## config.mk

```make
export PLATFORM = ihp-sg13g2
export DESIGN_NAME = draw_dispatch_flat
export DESIGN_NICKNAME = d
export VERILOG_FILES = /design/src/rtl/draw_pkg.sv /design/src/rtl/draw_dispatch_if.sv /design/src/rtl/dispatch_watchdog.sv /design/src/rtl/draw_dispatch.sv /design/src/flat_wrapper.sv
export SDC_FILE = /design/constraint.sdc
export NUM_CORES = 1
export LEC_CHECK = 0
export BUFFER_PORTS_ARGS = -buffer_cell sg13g2_buf_4
export CAP_MARGIN = 20
export CELL_PAD_IN_SITES_DETAIL_PLACEMENT = 1
export CELL_PAD_IN_SITES_GLOBAL_PLACEMENT = 2
export CORE_UTILIZATION = 37
export DETAILED_ROUTE_END_ITERATION = 8
export HOLD_SLACK_MARGIN = 0.15
export PLACE_DENSITY = 0.91
export REMOVE_ABC_BUFFERS = 1
export SYNTH_ARGS = -nofsm -noshare
export SYNTH_HDL_FRONTEND = slang
export SYNTH_SLANG_ARGS = --single-unit
```

## constraint.sdc

```tcl
create_clock -name clk -period 2.6 [get_ports clk]
set_input_delay 0.26 -clock clk [delete_from_list [all_inputs] [get_ports clk]]
set_output_delay 0.26 -clock clk [all_outputs]
set_load 0.05 [all_outputs]
```

## src/rtl/draw_pkg.sv

```systemverilog
// draw_pkg: opcodes, dispatcher states and engine count shared by the dispatcher and coordinate muxes
package draw_pkg;
  localparam int NENG = 5;
  localparam logic [3:0] OP_CF = 4'd0, OP_CD = 4'd1, OP_RF = 4'd2, OP_RD = 4'd3, OP_LD = 4'd4;
  localparam logic [3:0] OP_FU = 4'd10, OP_IDLE = 4'd15;
  typedef enum logic [1:0] {S_IDLE, S_START, S_WAIT, S_HOLD} state_t;
  function automatic logic op_valid(input logic [3:0] op);
    return op <= OP_LD || op == OP_FU;
  endfunction
  function automatic logic [NENG-1:0] eng_mask(input logic [3:0] op);
    return op <= OP_LD ? NENG'(1) << op : '0;
  endfunction
endpackage

```

## src/rtl/draw_dispatch_if.sv

```systemverilog
// draw_dispatch_if: command handshake, engine start/done and SEL bus of the draw dispatcher
interface draw_dispatch_if #(parameter int CW = 9);
  import draw_pkg::*;
  logic cmd_valid, cmd_ready;
  logic [3:0] cmd_op;
  logic [CW-1:0] cmd_x0, cmd_y0, cmd_x1, cmd_y1;
  logic [CW-1:0] x0, y0, x1, y1;
  logic [NENG-1:0] start, done;
  logic fu_start, fu_done, busy, err;
  logic [3:0] sel;
  modport slave(
    input cmd_valid, cmd_op, cmd_x0, cmd_y0, cmd_x1, cmd_y1, done, fu_done,
    output cmd_ready, x0, y0, x1, y1, start, fu_start, sel, busy, err
  );
  modport master(
    output cmd_valid, cmd_op, cmd_x0, cmd_y0, cmd_x1, cmd_y1, done, fu_done,
    input cmd_ready, x0, y0, x1, y1, start, fu_start, sel, busy, err
  );
endinterface

```

## src/rtl/dispatch_watchdog.sv

```systemverilog
// dispatch_watchdog: counts WAIT cycles and flags the cycle in which the count would reach TIMEOUT
module dispatch_watchdog #(parameter int TIMEOUT = 4096) (
  input  logic clk,
  input  logic rst,
  input  logic clr_i,
  input  logic en_i,
  output logic expire_o
);
  localparam int W = TIMEOUT > 0 ? $clog2(TIMEOUT + 1) : 1;
  logic [W-1:0] cnt_q, cnt_d;
  always_comb cnt_d = clr_i ? '0 : en_i ? cnt_q + W'(1) : cnt_q;
  always_ff @(posedge clk or posedge rst)
    if (rst) cnt_q <= '0;
    else cnt_q <= cnt_d;
  assign expire_o = TIMEOUT != 0 && en_i && cnt_q == W'(TIMEOUT - 1);
endmodule

```

## src/rtl/draw_dispatch.sv

```systemverilog
// draw_dispatch: accepts one draw command at a time, starts its engine and holds SEL
// until the engine's final coordinate has been flushed through the registered muxes.
module draw_dispatch import draw_pkg::*; #(
  parameter int TIMEOUT = 4096,
  parameter int CW = 9
) (
  input logic clk,
  input logic rst,
  draw_dispatch_if.slave bus
);
  state_t state_q, state_d;
  logic [3:0] op_q, op_d, sel_q, sel_d;
  logic [3:0][CW-1:0] opd_q, opd_d;
  logic err_q, err_d, expire, sel_done;
  // only the engine that was started may complete the command
  assign sel_done = op_q == OP_FU ? bus.fu_done : |(bus.done & eng_mask(op_q));
  always_comb begin
    state_d = state_q;
    op_d = op_q;
    sel_d = sel_q;
    opd_d = opd_q;
    err_d = 1'b0;
    case (state_q)
      S_IDLE: if (bus.cmd_valid) begin
        op_d = bus.cmd_op;
        opd_d = {bus.cmd_y1, bus.cmd_x1, bus.cmd_y0, bus.cmd_x0};
        if (op_valid(bus.cmd_op)) begin
          state_d = S_START;
          sel_d = bus.cmd_op;
        end else err_d = bus.cmd_op != OP_IDLE;
      end
      S_START: state_d = S_WAIT;
      S_WAIT: if (sel_done || expire) begin
        state_d = S_HOLD;
        err_d = !sel_done;
      end
      S_HOLD: begin
        state_d = S_IDLE;
        sel_d = OP_IDLE;
      end
      default: state_d = S_IDLE;
    endcase
  end
  always_ff @(posedge clk or posedge rst)
    if (rst) begin
      state_q <= S_IDLE;
      op_q <= OP_IDLE;
      sel_q <= OP_IDLE;
      opd_q <= '0;
      err_q <= 1'b0;
    end else begin
      state_q <= state_d;
      op_q <= op_d;
      sel_q <= sel_d;
      opd_q <= opd_d;
      err_q <= err_d;
    end
  dispatch_watchdog #(.TIMEOUT(TIMEOUT)) u_wd (
    .clk(clk),
    .rst(rst),
    .clr_i(state_q == S_START),
    .en_i(state_q == S_WAIT),
    .expire_o(expire)
  );
  assign bus.cmd_ready = state_q == S_IDLE;
  assign bus.busy = state_q != S_IDLE;
  assign bus.sel = sel_q;
  assign bus.err = err_q;
  assign bus.start = state_q == S_START ? eng_mask(op_q) : '0;
  assign bus.fu_start = state_q == S_START && op_q == OP_FU;
  assign bus.x0 = opd_q[0];
  assign bus.y0 = opd_q[1];
  assign bus.x1 = opd_q[2];
  assign bus.y1 = opd_q[3];
endmodule

```

## src/flat_wrapper.sv

```systemverilog
// flat-port wrapper written by rule: the top's interface ports become plain ports
module draw_dispatch_flat import draw_pkg::*;
#(
  parameter int TIMEOUT = 4096,
  parameter int CW = 9
)
  (clk, rst, bus_cmd_valid, bus_cmd_op, bus_cmd_x0, bus_cmd_y0, bus_cmd_x1, bus_cmd_y1, bus_done, bus_fu_done, bus_cmd_ready, bus_x0, bus_y0, bus_x1, bus_y1, bus_start, bus_fu_start, bus_sel, bus_busy, bus_err);
  draw_dispatch_if #(.CW(CW)) bus_i ();
  input logic clk;
  input logic rst;
  input wire logic [$bits(bus_i.cmd_valid)-1:0] bus_cmd_valid;
  input wire logic [$bits(bus_i.cmd_op)-1:0] bus_cmd_op;
  input wire logic [$bits(bus_i.cmd_x0)-1:0] bus_cmd_x0;
  input wire logic [$bits(bus_i.cmd_y0)-1:0] bus_cmd_y0;
  input wire logic [$bits(bus_i.cmd_x1)-1:0] bus_cmd_x1;
  input wire logic [$bits(bus_i.cmd_y1)-1:0] bus_cmd_y1;
  input wire logic [$bits(bus_i.done)-1:0] bus_done;
  input wire logic [$bits(bus_i.fu_done)-1:0] bus_fu_done;
  output wire logic [$bits(bus_i.cmd_ready)-1:0] bus_cmd_ready;
  output wire logic [$bits(bus_i.x0)-1:0] bus_x0;
  output wire logic [$bits(bus_i.y0)-1:0] bus_y0;
  output wire logic [$bits(bus_i.x1)-1:0] bus_x1;
  output wire logic [$bits(bus_i.y1)-1:0] bus_y1;
  output wire logic [$bits(bus_i.start)-1:0] bus_start;
  output wire logic [$bits(bus_i.fu_start)-1:0] bus_fu_start;
  output wire logic [$bits(bus_i.sel)-1:0] bus_sel;
  output wire logic [$bits(bus_i.busy)-1:0] bus_busy;
  output wire logic [$bits(bus_i.err)-1:0] bus_err;
  assign bus_i.cmd_valid = bus_cmd_valid;
  assign bus_i.cmd_op = bus_cmd_op;
  assign bus_i.cmd_x0 = bus_cmd_x0;
  assign bus_i.cmd_y0 = bus_cmd_y0;
  assign bus_i.cmd_x1 = bus_cmd_x1;
  assign bus_i.cmd_y1 = bus_cmd_y1;
  assign bus_i.done = bus_done;
  assign bus_i.fu_done = bus_fu_done;
  assign bus_cmd_ready = bus_i.cmd_ready;
  assign bus_x0 = bus_i.x0;
  assign bus_y0 = bus_i.y0;
  assign bus_x1 = bus_i.x1;
  assign bus_y1 = bus_i.y1;
  assign bus_start = bus_i.start;
  assign bus_fu_start = bus_i.fu_start;
  assign bus_sel = bus_i.sel;
  assign bus_busy = bus_i.busy;
  assign bus_err = bus_i.err;
  draw_dispatch #(.TIMEOUT(TIMEOUT), .CW(CW)) u_core (.clk(clk), .rst(rst), .bus(bus_i));
endmodule
```

Word level (Yosys, flattened, before mapping)

Cells that the tools add are included.

Bits in registers: 60
Input port bits: 49
Logic and storage cells: 53

Add/sub/neg operators: 1
Magnitude comparators: 2
Equality and inequality tests: 10
Shift-type cells: 1
Mux-type cells: 16
Bitwise logic cells: 1
Reductions and logical operators: 13

Operators with widths:

| operator                                            | number |
|---|---|
| 2-to-1 mux 13 bit                                   | 2 |
| adder 13 x 1 -> 13 bit, second input constant       | 1 |
| == test 13 x 12 -> 1 bit, second input constant     | 1 |
| 2-to-1 mux 5 bit                                    | 2 |
| == test 4 bit, second input constant                | 2 |
| <= comparator 4 x 3 -> 1 bit, second input constant | 2 |
| 2-to-1 mux 4 bit                                    | 2 |
| one-hot mux 2 bit (4 select lines)                  | 1 |
| one-hot mux 4 bit (2 select lines)                  | 1 |
| 2-to-1 mux 2 bit                                    | 3 |
| AND reduction 3 bit                                 | 2 |
| nonzero test 2 bit                                  | 3 |
| bitwise AND 5 bit                                   | 1 |
| OR reduction 5 bit                                  | 1 |
| << shifter 1 x 4 -> 5 bit, first input constant     | 1 |
| == test 2 bit, second input constant                | 2 |
| 2-to-1 mux 1 bit                                    | 4 |
| != test 2 x 1 -> 1 bit, second input constant       | 2 |
| != test 4 bit, second input constant                | 1 |
| == test 2 x 1 -> 1 bit, second input constant       | 1 |
| logical AND 1 bit                                   | 2 |
| logical NOT 2 bit                                   | 1 |
| logical OR 1 bit                                    | 2 |
| != test 2 bit, second input constant                | 1 |
| 3 further kinds                                     | 3 |

Depth between registers and ports, before layout

Gate-level depths: netlist of the first run.

Depth in word-level cells: 8
Depth in mapped cells: 7

Cells and area by module

From an unflattened synthesis of the first run, not the netlist that was laid out.

Cell total of the unflattened synthesis: 230
Area, all modules: 5038.5 um^2

By module, submodules not included:

| module            | times used | cells each | area each (um^2) |
|---|---|---|---|
| draw_dispatch     | 1          | 158        | 3819.2 |
| dispatch_watchdog | 1          | 72         | 1219.3 |

Least setup slack after synthesis of the first run

OpenSTA, ideal clock, no wires.

Kind: register -> register
Start: register u_core.state_q[1]
End: register u_core.opd_q, in the netlist u_core.bus.x0[2]
Library setup time: 121 ps
Arrival: 1136 ps
Data required time: 2479 ps
Slack: 1343 ps
Cell stages (with the launch flop): 7
Path buffers: 3
Cells stage by stage: dfrbpq_1 > buf_4 > nor2_1 > nand2_1 > buf_4 > buf_4 > mux2_1

Cells in the longest elaborated chain, start to end: 2

RTL lines:

| element                              | RTL line            | text |
|---|---|---|
| start, declared                      | draw_dispatch.sv:11 | `state_t state_q, state_d;` |
| start signal, assigned               | draw_dispatch.sv:52 | `state_q <= state_d;` |
| logical NOT 2 bit                    | -                   |  |
| via bus_cmd_ready                    | flat_wrapper.sv:19  | `output wire logic [$bits(bus_i.cmd_ready)-1:0] bus_cmd_ready;` |
| AND reduction 2 bit (no source line) | -                   |  |
| end signal, assigned                 | draw_dispatch.sv:55 | `opd_q <= opd_d;` |
| end, declared                        | draw_dispatch.sv:13 | `logic [3:0][CW-1:0] opd_q, opd_d;` |

The timed path passes the listed nets, and every way through them passes these cells.
A chain may end at the register's enable or synchronous reset.

Final worst setup path of the first run

Start: register u_core.state_q[0]
End: output bus_fu_start

Cells in the longest elaborated chain, start to end: 2

RTL lines:

| element                | RTL line            | text |
|---|---|---|
| == test 2 x 1 -> 1 bit | draw_dispatch.sv:70 | `assign bus.fu_start = state_q == S_START && op_q == OP_FU;` |
| logical AND 1 bit      | draw_dispatch.sv:70 |  |
| end, declared          | flat_wrapper.sv:25  | `output wire logic [$bits(bus_i.fu_start)-1:0] bus_fu_start;` |

No other way between the ends.

==> flow_summary.json, run 1 <==
{
  "status": "finished, violations left",
  "violations": "fanout limit",
  "place_hpwl_mm": 8.87,
  "tap-cell-count": 0,
  "multi_input_area_um2": 1770,
  "fmax_mhz": 626,
  "n_antenna_cell": 0,
  "wl_mm": 13.8,
  "slew_violations": 0,
  "crit_arrival_ns": 1.34,
  "cp_max_fo": 8,
  "cts_buffer_depth": 2,
  "r2r_start": "u_core.state_q[0]",
  "vias": 2450,
  "period_share_pct": 61.4,
  "final-seq-area_um2": 2940,
  "grt_max_degree": 17,
  "gr-max-usage-layer": "Metal2",
  "hold_path_class": "in -> async",
  "setup_viol": 0,
  "fin_ws_ns": 1.00,
  "fp.dieH_um": 150,
  "fin_nets": 450,
  "antenna_found_initial": 0,
  "detail_route.wl_per_cell_um": 34.1,
  "via_per_inst": 6.08,
  "synth-seq-cells": 60,
  "required_ns": 2.34,
  "cts_tree": "done",
  "syn_to_final_growth_pct": 51.7,
  "core_um2": 12500,
  "grt_use_metal2_pct": 25.8,
  "port_buffers": 97,
  "p_per_area_nw_per_um2": 283,
  "clk_latency_ns": 0.33,
  "drc": 0,
  "placed_cell_area_um2": 6310,
  "clock_sinks": 60,
  "yosys_warnings": 1,
  "grt-ovfl-total": 0,
  "drt_iter0_drc": 124,
  "worst_pin_slew_ns": 0.384,
  "endpoint_kind": "primary output",
  "final_cell_area_um2": 7400,
  "fillers": 774,
  "max-slew-margin-rel_pct": 84.7,
  "initial_utilization_pct": 38.9,
  "timing.rr.end": "u_core.bus.y1[3]",
  "metal3_usage_pct": 10.3,
  "preCtsSetupSlack_ns": 1.21,
  "crit_start": "u_core.state_q[0]",
  "rsz0062_at_grt": "no",
  "firstDrtPassIters": 4,
  "fanout_violations": 1,
  "crit_path_start_kind": "flip-flop",
  "avgSynthCellArea_um2": 20.8,
  "synthCells": 234,
  "grt_util_metal4_pct": 0.206,
  "htreeDepth": 4,
  "final_antenna_net_count": 0,
  "cts_root_buf": "buf_4",
  "ys_types": 26,
  "netlist_area_um2": 4880,
  "post-cts-setup-buffers": 0,
  "track_usage_pct": 8.60,
  "endpoint": "bus_fu_start",
  "hold_viol_final": 0,
  "tns_ns": 0,
  "grt_pass1_vias": 2625,
  "power_mw": 2.09,
  "cap_violations": 0,
  "core.rowCount": 29,
  "clk_pin_slew_ns": 0.04,
  "post_cts_resize_count": 0,
  "crit_type": "reg -> out",
  "rr_worst_depth": 5,
  "num_io_pins": 98,
  "peakVddDrop_mv": 3.07,
  "p_leak_nw": 347,
  "gp_congestion": 0.511,
  "fp.dieW_um": 150,
  "period_needed_ns": 1.60,
  "grt_pass1_wl_mm": 20.5,
  "die-area_um2": 22400,
  "drive_gt1_share_pct": 29.0,
  "cts_made_buffers": 17,
  "yosysSeqAreaShare_pct": 60.3,
  "r2r_slack_ns": 1.13,
  "finClkSkew_ns": 0.00629
}
[logic make-up after synthesis]
kind of cell,Yosys count,share of synthesized area [%]
multiplexers,38,14.6
buffers and inverters,20,3.46
AO/OA/AOI/OAI,36,7.03
XOR/XNOR,1,0.298
AND/OR/NAND/NOR,79,14.3
flip-flops,60,60.3
[layout make-up]
type | count | share of cell area, %
clock buffer | 17 | 5.30
inverter | 11 | 0.810
clock inverter | 4 | 0.294
timing repair buffer | 157 | 30.0
sequential | 60 | 39.7
multi-input combinational | 154 | 23.9
[power breakdown]
| group | internal (mW) | switching [mW] | total [mW] |
|---|---|---|---|
| registers | 1.24 | 0 | 1.24 |
| clock network | 0.467 | 0.280 | 0.748 |
| logic | 0.0703 | 0.0330 | 0.103 |
| total | 1.78 | 0.313 | 2.09 |
[through the flow]
step           hold WS, ns  std cells  util (%)
3_5_place_dp         0.290        341      50.4
3_3_place_gp         0.290        341      50.4
5_1_grt              0.253        403      59.1
2_1_floorplan        0.267        225         -
6_report             0.246        403      59.1
4_1_cts              0.240        403      59.1
[how the worst min path moves through the flow]
| stage | startpoint | endpoint | slack (ns) | depth (start not counted) |
|---|---|---|---|---|
| 3_5_place_dp | u_core.bus.sel[0] | u_core.bus.sel[0] | 0.29 | 2 |
| 3_3_place_gp | u_core.bus.sel[0] | u_core.bus.sel[0] | 0.29 | 2 |
| 6_report | rst | u_core.bus.x1[6] | 0.25 | 2 |
| 4_1_cts | rst | u_core.bus.x1[6] | 0.24 | 2 |
| 2_1_floorplan | u_core.bus.sel[0] | u_core.bus.sel[0] | 0.27 | 2 |
| 5_1_grt | rst | u_core.bus.x1[6] | 0.25 | 2 |
[routing by layer]
metal / wire (µm) / vias to the layer above
Metal3: 4400 / 48
Metal5: 0 / -
Metal2: 9040 / 1198
Metal1: - / 1204
Metal4: 315 / 0
[flip-flops by register name, indices dropped and copies added (netlist names)]
name               count
u_core.bus.err         1
u_core.bus.sel         4
u_core.bus.x0          9
u_core.bus.x1          9
u_core.bus.y0          9
u_core.bus.y1          9
u_core.op_q            4
u_core.state_q         2
u_core.u_wd.cnt_q     13
[synth_stat cells, drive strengths merged]
| master | number | area share, % |
|---|---|---|
| a21o | 4 | 1.0 |
| a21oi | 5 | 0.93 |
| a22oi | 1 | 0.22 |
| and2 | 5 | 0.93 |
| and3 | 1 | 0.26 |
| buf | 9 | 2.2 |
| dfrbpq | 60 | 60 |
| inv | 11 | 1.2 |
| mux2 | 37 | 14 |
| mux4 | 1 | 0.78 |
| nand2 | 21 | 3.1 |
| nand2b | 4 | 0.74 |
| nand3 | 13 | 2.4 |
| nand3b | 2 | 0.52 |
| nand4 | 4 | 0.89 |
| nor2 | 11 | 1.6 |
| nor2b | 5 | 0.93 |
| nor3 | 10 | 2.0 |
| nor4 | 2 | 0.67 |
| o21ai | 26 | 4.8 |
| or2 | 1 | 0.19 |
| xor2 | 1 | 0.30 |
[timing repair]
item	CTS	global route
hold buffers	41	0
endpoints found under the hold margin	43	0
endpoints found under the setup margin	0	0
[placed cells by master, fill, tap and decap left out, types with 9 or more instances in the layout]
master	n
nor3_1	9
nor2_1	11
dlygate4sd3_1	41
mux2_1	36
o21ai_1	26
nand3_1	13
buf_1	19
buf_8	16
dfrbpq_1	60
inv_1	15
nand2_1	21
buf_4	98
[critical path: stages (launching register included)]
cell and delay, ns:
dfrbpq_1 0.26, inv_1 0.14, nor2_1 0.17, nand2_1 0.14
nor3_1 0.12, buf_4 0.16
Power figures use the tool's default switching activity.
==> run 2, diff against run 1 <==
Settings changed: ABC_AREA set to 1, CORE_UTILIZATION 37 to 33, PLACE_DENSITY 0.91 to 0.84.
Clock period 2.6 ns to 1.5 ns, I/O delays scaled along.
==> flow_summary.json, run 2 <==
{
  "multi_input_area_um2": 1610,
  "clk_pin_slew_ns": 0.03,
  "period_share_pct": 91.5,
  "tns_ns": 0,
  "fin_ws_ns": 0.128,
  "cp_max_fo": 7,
  "htreeDepth": 4,
  "rr_worst_depth": 7,
  "crit_start": "u_core.state_q[0]",
  "setup_viol": 0,
  "finClkSkew_ns": 0.00323,
  "required_ns": 1.35,
  "fanout_violations": 1,
  "via_per_inst": 5.48,
  "gp_congestion": 0.567,
  "cts_root_buf": "buf_4",
  "synthCells": 234,
  "ys_types": 21,
  "placed_cell_area_um2": 6230,
  "final_antenna_net_count": 0,
  "worst_pin_slew_ns": 0.237,
  "hold_path_class": "in -> reg",
  "synth_area_leaders": "dfrbpq_1 (62%), mux2_1 (14%), nand2_1 (5.7%)",
  "p_leak_nw": 446,
  "syn_to_final_growth_pct": 55.3,
  "place_hpwl_mm": 8.64,
  "hold_viol_final": 0,
  "netlist_area_um2": 4730,
  "whs_ns": 0.161,
  "clk_latency_ns": 0.33,
  "antenna_found_initial": 0,
  "num_io_pins": 98,
  "slew_violations": 0,
  "violations": "fanout limit",
  "final_cell_mix": "buf_4 (98), dfrbpq_1 (60), dlygate4sd3_1 (42)",
  "port_buffers": 97,
  "post-cts-setup-buffers": 0,
  "synthTopCellsByCount": "dfrbpq_1 (60), nand2_1 (37), mux2_1 (36)",
  "top_register": "u_core.u_wd.cnt_q",
  "synth_top_area_cell": "dfrbpq_1",
  "synth_flop_cell": "dfrbpq_1",
  "fp.dieH_um": 155,
  "drc": 0,
  "yosys_warnings": 1,
  "core.rowCount": 31,
  "whs_path_depth": 5,
  "largest_reg_flops": 13,
  "period_needed_ns": 1.37,
  "synth_top_area_share_pct": 62.1,
  "track_usage_pct": 7.05,
  "r2r_slack_ns": 0.14,
  "detail_route.wl_per_cell_um": 29.3,
  "hold_path_end": "u_core.state_q[0]",
  "wl_metal3_mm": 5.66,
  "initial_utilization_pct": 33.9,
  "drive_gt1_share_pct": 31.1,
  "place_inst": 345,
  "preCtsSetupSlack_ns": 0.406,
  "die-area_um2": 23900,
  "final_cell_area_um2": 7350,
  "crit_path_start_kind": "flip-flop",
  "grt-ovfl-total": 0,
  "final-seq-area_um2": 2940,
  "fmax_mhz": 729,
  "firstDrtPassIters": 4,
  "wl_metal2_mm": 6.24,
  "peakVddDrop_mv": 10.7,
  "mostFrequentLayoutCell": "buf_4",
  "p_per_area_nw_per_um2": 994,
  "n_antenna_cell": 0,
  "rsz0062_at_grt": "no",
  "min_from": "bus_done[4]",
  "fin_cells": 408,
  "wl_mm": 11.9,
  "yosysMostFrequentCell": "dfrbpq_1",
  "wl_metal4_um": 51,
  "grt_pass1_vias": 2594,
  "synth-seq-cells": 60,
  "crit_arrival_ns": 1.22,
  "status": "finished, violations left",
  "fillers": 869,
  "fin_nets": 455,
  "crit_type": "reg -> out",
  "grt_max_degree": 17,
  "max-slew-margin-rel_pct": 90.5,
  "drt_iter0_drc": 81,
  "cts_tree": "done",
  "grt_pass1_wl_mm": 18.6,
  "vias": 2235,
  "r2r_start": "u_core.u_wd.cnt_q[5]",
  "clock_sinks": 60,
  "endpoint_kind": "primary output",
  "cts_made_buffers": 17,
  "fp.dieW_um": 155,
  "avgSynthCellArea_um2": 20.2,
  "timing.rr.end": "u_core.bus.err",
  "tap-cell-count": 0,
  "cts_buffer_depth": 2,
  "core_um2": 13900,
  "cap_violations": 0,
  "yosysSeqAreaShare_pct": 62.1
}
## run 2: cell count changes after synthesis, moves of 4 or more
cell / before / now
nand3_1: 13 / 9
inv_1: 11 / 20
nand2_1: 21 / 37
o21ai_1: 26 / 10
a21o_1: 4 / 0
and2_1: 5 / 1
## run 2: cell families (layout without fill, tap and decap cells)
| kind of cell | after synthesis | count (layout) | synth area share (%) |
|---|---|---|---|
| flops | 60 | 60 | 62.1 |
| compound gates | 21 | 21 | 4.14 |
| buf+inv | 27 | 201 | 4.03 |
| simple gates | 90 | 90 | 15.9 |
| mux | 36 | 36 | 13.8 |
## run 2: what timing repair did
item,in CTS,in global routing
hold buffers,42,0
resized for setup,0,2
endpoints found under the hold margin,46,0
setup endpoints to repair,0,1
## run 2: per-stage QoR
stage	power, mW	utilization, %
6_report	7.30	52.7
4_1_cts	7.32	52.6
2_1_floorplan	4.95	-
5_1_grt	7.64	52.7
3_3_place_gp	5.93	44.7
3_5_place_dp	5.97	44.7
## run 2: metal layers
| metal | global-route usage [%] | vias to the layer above | share of wire [%] |
|---|---|---|---|
| Metal1 | - | 1182 | - |
| Metal2 | 16.6 | 1039 | 52 |
| Metal3 | 12.1 | 14 | 47 |
| Metal4 | 0 | 0 | 0.43 |
| Metal5 | 0 | - | 0 |
## run 2: critical path, cell delays in order, from the launching register on
cell      delay, ns
dfrbpq_1       0.18
inv_1          0.05
nor2_1         0.08
inv_1          0.10
buf_2          0.13
nor4_1         0.16
buf_4          0.19
## run 2: area by class of cell
class                   instances  area share, %
clock inverters                 4          0.296
flip-flops and latches         60           40.0
inverters                      21           1.58
multi-input cells             147           22.0
clock buffers                  17           5.33
repair buffers                159           30.8
## run 2: power breakdown
| part | total (mW) | switching (mW) | internal, mW |
|---|---|---|---|
| sequential | 3.36 | 0.295 | 3.06 |
| combinational | 2.69 | 1.57 | 1.12 |
| clock | 1.26 | 0.447 | 0.809 |
| total | 7.30 | 2.31 | 4.99 |
## run 2: worst max-delay path by stage
stage / end / slack, ns / cells after the start
2_1_floorplan: u_core.bus.x0[0] / -0.62 / 3
3_3_place_gp: bus_fu_start / 0.43 / 6
3_5_place_dp: u_core.bus.x1[0] / 0.41 / 5
4_1_cts: bus_fu_start / 0.09 / 6
5_1_grt: u_core.bus.err / 0.02 / 7
6_report: bus_start[4] / 0.13 / 6
